**src/rtl/multicycle_control_fsm.sv**
```systemverilog
// Main control unit of the multicycle MIPS datapath: a Moore FSM that drives the
// datapath enables, mux selects and ALUOp, stalls on MemReady and counts retired instructions.
module multicycle_control_fsm #(
    parameter int TRAP_ON_ILLEGAL = 1,
    parameter int CNT_W           = 32
) (
    input  logic             clk,
    input  logic             reset,
    input  logic [5:0]       Opcode,
    input  logic             MemReady,
    output logic             PCWrite,
    output logic             PCWriteCond,
    output logic             BranchNE,
    output logic             IorD,
    output logic             MemRead,
    output logic             MemWrite,
    output logic             IRWrite,
    output logic             MemtoReg,
    output logic             RegDst,
    output logic             RegWrite,
    output logic             ALUSrcA,
    output logic [1:0]       ALUSrcB,
    output logic [1:0]       PCSource,
    output logic [2:0]       ALUOp,
    output logic             illegal_op,
    output logic [CNT_W-1:0] retired,
    output logic [3:0]       state
);
    // state    | meaning
    // RST      | after reset, all outputs low      FETCH  | read instr at PC, PC+4
    // DECODE   | latch opcode, branch target       MEM_*  | LW/SW address, read, writeback, write
    // R_*/I_*  | ALU op and register writeback     BRANCH | conditional PC load
    // JUMP     | PC <= jump target                 TRAP   | illegal opcode, wait for reset
    typedef enum logic [3:0] {
        S_RST, S_FETCH, S_DECODE, S_MEM_ADDR, S_MEM_RD, S_MEM_WB, S_MEM_WR,
        S_R_EXEC, S_R_WB, S_I_EXEC, S_I_WB, S_BRANCH, S_JUMP, S_TRAP
    } state_t;

    localparam logic [5:0] OP_R    = 6'h00;
    localparam logic [5:0] OP_J    = 6'h02;
    localparam logic [5:0] OP_BEQ  = 6'h04;
    localparam logic [5:0] OP_BNE  = 6'h05;
    localparam logic [5:0] OP_ADDI = 6'h08;
    localparam logic [5:0] OP_ANDI = 6'h0C;
    localparam logic [5:0] OP_ORI  = 6'h0D;
    localparam logic [5:0] OP_LUI  = 6'h0F;
    localparam logic [5:0] OP_LW   = 6'h23;
    localparam logic [5:0] OP_SW   = 6'h2B;

    typedef struct packed {
        logic       pcw, pcwc, bne, iord, mrd, mwr, m2r, rdst, rw, srca;
        logic [1:0] srcb, pcsrc;
        logic [2:0] aluop;
        logic       ill;
    } ctl_t;

    state_t           r_state, w_next;
    logic [5:0]       r_op, w_op_next;
    ctl_t             r_ctl, w_ctl_next;
    logic [CNT_W-1:0] r_retired;
    logic             w_retire, w_ill_pulse;

    function automatic logic [2:0] imm_aluop(input logic [5:0] op);
        case (op)
            OP_ORI:  return 3'b101;
            OP_ANDI: return 3'b110;
            OP_LUI:  return 3'b001;
            default: return 3'b100;
        endcase
    endfunction

    function automatic ctl_t ctl_of(input state_t s, input logic [5:0] op);
        ctl_t c;
        c = '0;
        case (s)
            S_FETCH:    begin c.mrd = 1'b1; c.srcb = 2'b01; c.aluop = 3'b100; end
            S_DECODE:   begin c.srcb = 2'b11; c.aluop = 3'b100; end
            S_MEM_ADDR: begin c.srca = 1'b1; c.srcb = 2'b10; c.aluop = 3'b010; end
            S_MEM_RD:   begin c.mrd = 1'b1; c.iord = 1'b1; end
            S_MEM_WB:   begin c.m2r = 1'b1; c.rw = 1'b1; end
            S_MEM_WR:   begin c.mwr = 1'b1; c.iord = 1'b1; end
            S_R_EXEC:   begin c.srca = 1'b1; c.aluop = 3'b111; end
            S_R_WB:     begin c.aluop = 3'b111; c.rdst = 1'b1; c.rw = 1'b1; end
            S_I_EXEC:   begin c.srca = 1'b1; c.srcb = 2'b10; c.aluop = imm_aluop(op); end
            S_I_WB:     begin c.aluop = imm_aluop(op); c.rw = 1'b1; end
            S_BRANCH:   begin
                c.srca  = 1'b1;
                c.aluop = 3'b011;
                c.pcwc  = 1'b1;
                c.pcsrc = 2'b01;
                c.bne   = (op == OP_BNE);
            end
            S_JUMP:     begin c.pcw = 1'b1; c.pcsrc = 2'b10; end
            S_TRAP:     c.ill = 1'b1;
            default:    c = '0;
        endcase
        return c;
    endfunction

    always_comb begin
        w_next      = S_FETCH;
        w_op_next   = r_op;
        w_retire    = 1'b0;
        w_ill_pulse = 1'b0;
        case (r_state)
            S_RST:      w_next = S_FETCH;
            S_FETCH:    w_next = MemReady ? S_DECODE : S_FETCH;
            S_DECODE: begin
                w_op_next = Opcode;
                case (Opcode)
                    OP_LW, OP_SW:                      w_next = S_MEM_ADDR;
                    OP_R:                              w_next = S_R_EXEC;
                    OP_ADDI, OP_ANDI, OP_ORI, OP_LUI:  w_next = S_I_EXEC;
                    OP_BEQ, OP_BNE:                    w_next = S_BRANCH;
                    OP_J:                              w_next = S_JUMP;
                    default: begin
                        if (TRAP_ON_ILLEGAL != 0) begin
                            w_next = S_TRAP;
                        end else begin
                            w_next      = S_FETCH;
                            w_ill_pulse = 1'b1;
                        end
                    end
                endcase
            end
            S_MEM_ADDR: w_next = (r_op == OP_LW) ? S_MEM_RD : S_MEM_WR;
            S_MEM_RD:   w_next = MemReady ? S_MEM_WB : S_MEM_RD;
            S_MEM_WR: begin
                w_next   = MemReady ? S_FETCH : S_MEM_WR;
                w_retire = MemReady;
            end
            S_R_EXEC:   w_next = S_R_WB;
            S_I_EXEC:   w_next = S_I_WB;
            S_MEM_WB, S_R_WB, S_I_WB, S_BRANCH, S_JUMP: begin
                w_next   = S_FETCH;
                w_retire = 1'b1;
            end
            S_TRAP:     w_next = S_TRAP;
            default:    w_next = S_FETCH;
        endcase
        w_ctl_next     = ctl_of(w_next, w_op_next);
        w_ctl_next.ill = w_ctl_next.ill | w_ill_pulse;
    end

    // Outputs are registered from the next state, so they change exactly with the state.
    always_ff @(posedge clk or posedge reset) begin
        if (reset) begin
            r_state   <= S_RST;
            r_op      <= '0;
            r_ctl     <= '0;
            r_retired <= '0;
        end else begin
            r_state   <= w_next;
            r_op      <= w_op_next;
            r_ctl     <= w_ctl_next;
            r_retired <= r_retired + {{(CNT_W-1){1'b0}}, w_retire};
        end
    end

    // The fetch-time IR/PC loads follow MemReady within the cycle.
    assign IRWrite     = (r_state == S_FETCH) & MemReady;
    assign PCWrite     = r_ctl.pcw | IRWrite;
    assign PCWriteCond = r_ctl.pcwc;
    assign BranchNE    = r_ctl.bne;
    assign IorD        = r_ctl.iord;
    assign MemRead     = r_ctl.mrd;
    assign MemWrite    = r_ctl.mwr;
    assign MemtoReg    = r_ctl.m2r;
    assign RegDst      = r_ctl.rdst;
    assign RegWrite    = r_ctl.rw;
    assign ALUSrcA     = r_ctl.srca;
    assign ALUSrcB     = r_ctl.srcb;
    assign PCSource    = r_ctl.pcsrc;
    assign ALUOp       = r_ctl.aluop;
    assign illegal_op  = r_ctl.ill;
    assign retired     = r_retired;
    assign state       = r_state;

endmodule

```
**config.mk**
```make
export PLATFORM = ihp-sg13g2
export DESIGN_NAME = multicycle_control_fsm
export DESIGN_NICKNAME = d
export VERILOG_FILES = /design/src/rtl/multicycle_control_fsm.sv
export SDC_FILE = /design/constraint.sdc
export NUM_CORES = 1
export LEC_CHECK = 0
export BUFFER_PORTS_ARGS = -buffer_cell sg13g2_buf_2
export CAP_MARGIN = 5
export CORE_MARGIN = 18
export CORE_UTILIZATION = 55
export DETAILED_ROUTE_END_ITERATION = 8
export PLACE_DENSITY = 0.9
export SLEW_MARGIN = 30
export SYNTH_ARGS = -nofsm -noshare
export SYNTH_HDL_FRONTEND = slang
export SYNTH_SLANG_ARGS = --single-unit
```
**constraint.sdc**
```tcl
create_clock -name clk -period 2.2 [get_ports clk]
set_clock_uncertainty 0.2 [all_clocks]
set_input_delay 0.33 -clock clk [delete_from_list [all_inputs] [get_ports clk]]
set_output_delay 0.33 -clock clk [all_outputs]
set_load 0.02 [all_outputs]
```
# Word-level counts from Yosys, hierarchy flattened
# Index checks and enable logic that the tools add are counted.
# classes
bitwise_logic,2
n_reduce_logical,13
muxes,22
eq_ne,40
add_sub_neg,1
# op_table
operator,n
"== test 4 bit, second input constant",12
"== test 6 x 4 -> 1 bit, second input constant",7
adder 32 x 1 -> 32 bit,1
"== test 4 x 3 -> 1 bit, second input constant",8
one-hot mux 4 bit (8 select lines),1
one-hot mux 4 bit (5 select lines),1
"== test 6 x 3 -> 1 bit, second input constant",3
"== test 6 bit, second input constant",3
"== test 4 x 2 -> 1 bit, second input constant",4
OR reduction 2 bit,8
one-hot mux 3 bit (5 select lines),1
two-way mux 1 bit,10
one-hot mux 3 bit (3 select lines),1
"== test 4 x 1 -> 1 bit, second input constant",2
OR reduction 4 bit,2
"== test 6 x 2 -> 1 bit, second input constant",1
logical NOT 6 bit,1
two-way mux 2 bit,3
two-way mux 6 bit,1
one-hot mux 2 bit (3 select lines),1
OR reduction 5 bit,1
one-hot mux 2 bit (2 select lines),1
two-way mux 3 bit,1
OR reduction 3 bit,1
other kinds (3),3
# word_totals
regBits,60
word_cells,95
input_bits,9

# Longest topological paths before layout
# Gate-level depths: netlist (run 1).
# logic_depth
word_depth,7
depth_mapped,9

# Least setup slack after synthesis (run 1)
# Ideal clock, no wire load.
# synth_path
path_type,register to register
start,register r_state[3] (netlist: state[3])
end,register r_retired[29] (netlist: retired[29])
n_path_buf,3
required_time_ns,1.875
period_less_slack_ns,1.605
stages_incl_launch_ff,10
slack_ns,0.595
arrival_ns,1.280
cell_sequence,dfrbpq_1 buf_8 nand2b_2 o21ai_1 a22oi_1 buf_4 or4_1 buf_4 nor3_2 xor2_1
# synth_between
elab_chain_cells,4
elab_cells_between_ends,9
# synth_rtl
element,line,text
from (decl),57,"state_t r_state, w_next;"
from (signal assigned),153,r_state <= w_next;
== test 4 x 3 -> 1 bit / == test 4 bit (equally long branches),105,case (r_state)
OR reduction 5 bit,105,
one-hot mux 1 bit (2 select lines) (*),105,
adder 32 x 1 -> 32 bit (*),156,"r_retired <= r_retired + {{(CNT_W-1){1'b0}}, w_retire};"
to (signal assigned),156,
to (decl),60,logic [CNT_W-1:0] r_retired;
# Every way passes the cells marked *; elsewhere a longest branch is shown, timed or not.

# Final worst setup path (run 1)
# layout_path
start,register r_state[2] (netlist: state[2])
end,output port PCWrite
# layout_between
elab_chain_cells,3
# layout_rtl
element,line,text
== test 4 x 1 -> 1 bit,161,assign IRWrite = (r_state == S_FETCH) & MemReady;
AND 1 bit,161,
bitwise OR 1 bit,162,assign PCWrite = r_ctl.pcw | IRWrite;
to (decl),11,"output logic PCWrite,"
# No other way between the ends.

==> out/metrics.cfg, run 1 <==
[global_route]
antenna_found_initial = 0
grt_first_pass_wirelength_mm = 14.4
global_route.usage.total_pct = 7.42
vias_in_the_first_global_route = 2207
grt_start_max_net_pins = 17
grt_overflow = 0

[pwr]
p_leak_nw = 226
cell_internal_pwr_mw = 2.65
net_switching_power_of_the_design_mw = 0.907
power_frac_clock_pct = 23.7
post-layout-total-power_mw = 3.56
worst_ir_drop_vdd_mv = 3.33
switching_fraction_of_total_power_pct = 25.5
seq_power_share_pct = 51.6
p_per_area_nw_per_um2 = 574
combPwrFrac_pct = 24.7

[timing]
fin_worst_hold_slack_ns = 0.0232
rsz0062_at_grt = false
post-route-min-period_ns = 1.92
finalSetupTns_ns = 0
timing_worst_slew_pin_value_ns = 0.333
drv_fanout = 1
setup_viol = 0
slew_viol_final = 0
maxClockFrequency_mhz = 521
final.period_utilization_pct = 87.2
max-slew-margin-rel_pct = 86.7
final-hold-violation-count = 0
fin_ws_ns = 0.282

[synthesis]
postSynth.topFlopCell = sg13g2_dfrbpq_1
post_synth_instance_area_sq_um = 5170
synth-seq-area-share_pct = 54.9
synth_warnings = 1
synth_cell_type_count = 33
postSynthNetCount = 288
netlist_instances = 279
synth_largest_area_cell = sg13g2_dfrbpq_1
post_synth_most_frequent_cells = sg13g2_dfrbpq_1 (58), sg13g2_inv_1 (22), sg13g2_nor2_1 (19), sg13g2_xnor2_1 (19), sg13g2_nand2_1 (16)
synthMostInstantiatedCell = sg13g2_dfrbpq_1
synth.area.top_cells = sg13g2_dfrbpq_1 (55%), sg13g2_xnor2_1 (5.3%), sg13g2_xor2_1 (3.9%), sg13g2_nor2_1 (2.7%), sg13g2_inv_1 (2.3%)
flip_flop_and_latch_count_after_synthesis = 58
synth_top_area_share_pct = 54.9
avgSynthCellArea_sq_um = 18.5

[floorplanning]
dieArea_sq_um = 17700
well_tap_count = 0
start_util_pct = 56.7
fp.coreArea_sq_um = 9120
num_io_pins = 64
die_h_um = 133
floorplan.die.width_um = 133
floorplan.rows = 25

[place]
dpl-instance-area_sq_um = 5780
placed_cells = 353
gp_congestion = 0.473
dp_hpwl_mm = 7.33
portBuffers = 63
place_ws_ns = 0.343

[flow_run]
timing.max_cap.violations = 0

[drt]
wl_mm = 9.33
route.vias.total = 2248
drc_marker_count_from_the_first_detailed_route_iteration = 104
drt-wirelength-per-cell_um = 24.8
detailedRoute.firstPassIterationCount = 4
drcViolationCount = 0
detail-route-antenna-nets = 0
detail_route.vias_per_cell = 5.98

[cts]
cts_hold_buffers = 0
cts_tree = built
cts_root_buf = sg13g2_buf_4
insertion_delay_ns = 0.32
post-cts-setup-buffers = 0
clk_path_buf_depth = 2
post_cts.resized_instances = 0
clock_transition_time_at_the_flip_flop_clock_pins_of_the_worst_setup_and_hold_paths_ns = 0.03
h-tree-depth = 4
cts_buffers = 17
cts_num_sinks = 58

[worst_setup_path]
worstPathRequired_ns = 1.67
setup.worst_path.start_class = flop
path_max_fanout = 8
setup.worst_path.class = flop to output port
cp.arrival_ns = 1.39
critical_path.endpoint_type = output port

[layout]
antenna_cells = 0
multiInputGateArea_sq_um = 2100
fraction_of_the_core_area_covered_by_cells_at_the_end_of_the_flow_pct = 68.1
drive_above_1_share_pct = 24.7
final-instance-count-excl-fill = 376
finish.net_count = 381
num-fill-cells = 407
regArea_sq_um = 2840
syn_to_final_growth_pct = 20.1
final_design_instance_area_without_fill_sq_um = 6210

[run_status]
run_status = complete, but fails checks
violations = max-fanout violations

[hold_path]
holdCritPathClass = input pin to flop

kinds of logic after synthesis:
group | count (synthesis) | share of synthesized area, %
AOI/OAI and AO/OA | 23 | 4.77
xor gates and xnor gates | 33 | 9.26
buffers and inverters | 31 | 4.39
DFF | 58 | 54.9
muxes | 6 | 2.11
and+or+nand+nor | 128 | 24.5
area by class of cell:
cell class,count,area share [%]
clock buffers,17,6.31
clock inverters,6,0.526
inverters,22,1.93
multi-input cells,190,33.9
flip-flops and latches,58,45.8
repair buffers,83,11.6
worst paths after layout:
| check | cells past startpoint | startpoint | end | slack, ns |
|---|---|---|---|---|
| hold / removal | 2 | MemReady | MemtoReg | 0.02 |
| hold reg to reg | 1 | retired[31] | retired[31] | 0.08 |
| min in group asynchronous | 2 | reset | retired[22] | 0.13 |
| setup / recovery | 5 | state[2] | PCWrite | 0.28 |
| max in group asynchronous | 4 | reset | retired[13] | 1.15 |
| setup reg to reg | 8 | state[1] | retired[21] | 0.42 |
routing by layer:
layer | track usage, % | wire [um] | part of all wire (%)
Metal2 | 20.0 | 5170 | 55
Metal3 | 10.9 | 3900 | 42
Metal4 | 0 | 260 | 2.8
Metal5 | 0 | 0 | 0
placed cells by master (no fill, tap or decap), types with 2 or more instances in the layout:
cell type,count
sg13g2_nand4_1,10
sg13g2_a21o_1,3
sg13g2_nand2b_1,9
sg13g2_or4_1,3
sg13g2_nand2_1,16
sg13g2_a22oi_1,6
sg13g2_or2_1,2
sg13g2_buf_2,65
sg13g2_nor2_1,19
sg13g2_and4_1,2
sg13g2_nor3_1,9
sg13g2_mux2_1,6
sg13g2_buf_1,18
sg13g2_nor2b_1,11
sg13g2_xnor2_1,19
sg13g2_dfrbpq_1,58
sg13g2_nor4_1,4
sg13g2_o21ai_1,9
sg13g2_or3_1,2
sg13g2_nand2b_2,3
sg13g2_buf_8,16
sg13g2_a221oi_1,3
sg13g2_nor3_2,6
sg13g2_and2_1,7
sg13g2_xor2_1,14
sg13g2_inv_1,28
sg13g2_a21oi_1,2
sg13g2_nand3b_1,4
sg13g2_nand3_1,13
sg13g2_and3_1,6
power groups by stage:
stage	Combinational, mW	Clock, mW	Sequential [mW]
floorplan	0.542	0	1.91
global placement	0.849	0	1.85
detailed placement	0.880	0	1.85
CTS	0.883	0.859	1.84
global route	0.966	0.907	1.86
finish	0.879	0.843	1.84
registers in the layout, summed over array words and instances, names as in the netlist:
| register | flops |
|---|---|
| RegDst | 1 |
| ALUOp | 3 |
| ALUSrcB | 2 |
| RegWrite | 1 |
| MemWrite | 1 |
| ALUSrcA | 1 |
| PCSource | 2 |
| MemtoReg | 1 |
| MemRead | 1 |
| illegal_op | 1 |
| state | 4 |
| BranchNE | 1 |
| IorD | 1 |
| retired | 32 |
| r_op | 6 |
critical path: stages (launching register included):
cell             delay [ns]
sg13g2_dfrbpq_1        0.24
sg13g2_buf_1           0.14
sg13g2_nor2_1          0.22
sg13g2_nand3_1         0.27
sg13g2_nand2b_1        0.08
sg13g2_buf_2           0.11
(Power assumes the default switching activity.)
==> run 2, diff against run 1 <==
--- a/config.mk
+++ b/config.mk
@@ -8,9 +8,10 @@
 export BUFFER_PORTS_ARGS = -buffer_cell sg13g2_buf_2
 export CAP_MARGIN = 5
 export CORE_MARGIN = 18
-export CORE_UTILIZATION = 55
+export CORE_UTILIZATION = 49
+export CTS_BUF_LIST = sg13g2_buf_8 sg13g2_buf_16
 export DETAILED_ROUTE_END_ITERATION = 8
-export PLACE_DENSITY = 0.9
+export PLACE_DENSITY = 0.77
 export SLEW_MARGIN = 30
 export SYNTH_ARGS = -nofsm -noshare
 export SYNTH_HDL_FRONTEND = slang
==> constraint.sdc (replaced) <==
create_clock -name clk -period 1.7 [get_ports clk]
set_clock_uncertainty 0.2 [all_clocks]
set_input_delay 0.255 -clock clk [delete_from_list [all_inputs] [get_ports clk]]
set_output_delay 0.255 -clock clk [all_outputs]
set_load 0.02 [all_outputs]
==> out/metrics.cfg, run 2 (synthesis results as in run 1) <==
[timing]
maxClockFrequency_mhz = 612
slew_viol_final = 0
final.period_utilization_pct = 96.2
max-slew-margin-rel_pct = 89.2
final-hold-violation-count = 0
timing_worst_slew_pin_value_ns = 0.272
drv_fanout = 1
setup_viol = 0
post-route-min-period_ns = 1.64

[layout]
regArea_sq_um = 2840
final_design_instance_area_without_fill_sq_um = 6850
most-common-layout-cells = sg13g2_buf_2 (70), sg13g2_dfrbpq_1 (56), sg13g2_buf_1 (30)
drive_above_1_share_pct = 28.2
syn_to_final_growth_pct = 32.6
multiInputGateArea_sq_um = 2130
finish.net_count = 405
layout.cells.most_common = sg13g2_buf_2
antenna_cells = 0
num-fill-cells = 464
flip_flop_count_of_the_largest_register_after_layout = 32

[drt]
detail-route-antenna-nets = 0
metal3WireLength_mm = 4.22
wl_mm = 9.42
detailedRoute.firstPassIterationCount = 4
metal2_length_mm = 5.07
drc_marker_count_from_the_first_detailed_route_iteration = 131
drt-wirelength-per-cell_um = 23.5
detail_route.vias_per_cell = 5.69
dr_wl_metal4_um = 130
route.vias.total = 2274
drcViolationCount = 0

[place]
gp_congestion = 0.531
dpl-instance-area_sq_um = 5880
portBuffers = 63
dp_hpwl_mm = 7.15

[global_route]
grt_overflow = 0
antenna_found_initial = 0
grtUsagemetal3_pct = 11.0
globalRoute.busiestLayer = Metal2
grt_start_max_net_pins = 17
gr-usage-metal2_pct = 17.7
vias_in_the_first_global_route = 2354
grt_first_pass_wirelength_mm = 15.0
grt_use_metal4_pct = 0.146
global_route.usage.total_pct = 7.00

[worst_setup_path]
crit_path_start = Opcode[2]
worstPathBufferInverterCount = 3
worstPathRequired_ns = 1.67
worst_path_dominant_cell_family = simple AND/OR/NAND/NOR gates
critical_path.endpoint_type = flop
timing.rr.start = retired[13]
regToRegSetupSlack_ns = 0.10
path_max_fanout = 6
crit_path_top_delay_cell = sg13g2_dlygate4sd3_1
ff2ff_path_depth = 6
critical_path.reg2reg.endpoint = retired[25]
cp.arrival_ns = 1.60
worst_setup_path_endpoint = ALUOp[2]
timing.critical_path.slowest_cell_delay_ns = 0.34
critical_path.cell_chain = dlygate4sd3_1, buf_2, nand2b_1, nand4_1, a221oi_1, nand2b_2, inv_1, and2_1, or4_1
setup.worst_path.start_class = input pin
setup.worst_path.class = input pin to flop
total_stage_count_of_the_critical_path = 9

[floorplanning]
num_io_pins = 64
start_util_pct = 51.5
die_h_um = 139
floorplan.rows = 26
fp.coreArea_sq_um = 10000
floorplan.die.width_um = 139
dieArea_sq_um = 19200
well_tap_count = 0

[pwr]
p_per_area_nw_per_um2 = 807
worst_ir_drop_vdd_mv = 9.60
post-layout-total-power_mw = 5.53
p_leak_nw = 256

[run_status]
run_status = complete, but fails checks
violations = max-fanout violations

[cts]
cts_tree = built
clk_path_buf_depth = 2
h-tree-depth = 4
cts_root_buf = sg13g2_buf_8
insertion_delay_ns = 0.29
cts_num_sinks = 58
clock_transition_time_at_the_flip_flop_clock_pins_of_the_worst_setup_and_hold_paths_ns = 0.03
cts_buffers = 17

[hold_path]
holdCritPathClass = input pin to flop

[flow_run]
timing.max_cap.violations = 0

-- run 2: cell count changes in the layout (fill, tap and decap cells not counted), sizes merged --
cell	before	now
buf	100	123
dlygate4sd3	0	1
-- run 2: final cells by class --
class	count	share of cell area (%)
inverter	22	1.75
timing repair buffer	107	14.2
sequential	58	41.5
clock buffer	17	10.9
clock inverter	6	0.476
multi-input combinational	190	31.1
-- run 2: timing repair --
item / in CTS / in global routing
hold endpoints to repair: 1 / 0
hold buffers: 1 / 0
endpoints found under the setup margin: 2 / 27
gates resized for setup: 1 / 17
setup buffers: 1 / 11
pin swaps: 1 / 6
-- run 2: power breakdown --
part	internal, mW	switching [mW]	total (mW)
clock	1.41	0.500	1.91
sequential	2.24	0.131	2.37
combinational	0.560	0.681	1.24
-- run 2: worst register-to-register path, delay by kind of cell, from the launching register on --
family | cells | stage delay (ns)
flip-flops | 1 | 0.22
XOR/XNOR | 1 | 0.13
AND/OR/NAND/NOR | 4 | 0.84
buffers and inverters | 1 | 0.10
-- run 2: per-stage QoR --
stage / hold WS (ns) / utilization, % / TNS (ns) / worst slack (ns) / instances
after global routing: 0.0359 / 68.2 / -0.0918 / -0.0285 / 400
after detailed placement: 0.0808 / 58.5 / 0 / 0.0298 / 364
final: 0.0153 / 68.2 / 0 / 0.0647 / 400
after floorplan: 0.0727 / - / 0 / 0.0201 / 279
after CTS: 0.00933 / 66.6 / 0 / 0.0229 / 389
after global placement: 0.0694 / 58.5 / 0 / 0.0788 / 364
-- run 2: per-layer routing --
layer	share of wire (%)	vias up
Metal2	54	1008
Metal5	0	-
Metal1	-	1236
Metal4	1.4	0
Metal3	45	30
-- run 2: how the worst min path moves through the flow --
| stage | slack [ns] | endpoint | depth (start not counted) | from |
|---|---|---|---|---|
| finish | 0.02 | r_op[4] | 3 | Opcode[4] |
| global route | 0.04 | r_op[4] | 3 | Opcode[4] |
| CTS | 0.009 | r_op[4] | 3 | Opcode[4] |
| detailed placement | 0.08 | retired[26] | 1 | retired[26] |
| global placement | 0.07 | retired[31] | 1 | retired[31] |
| floorplan | 0.07 | r_op[5] | 2 | r_op[5] |
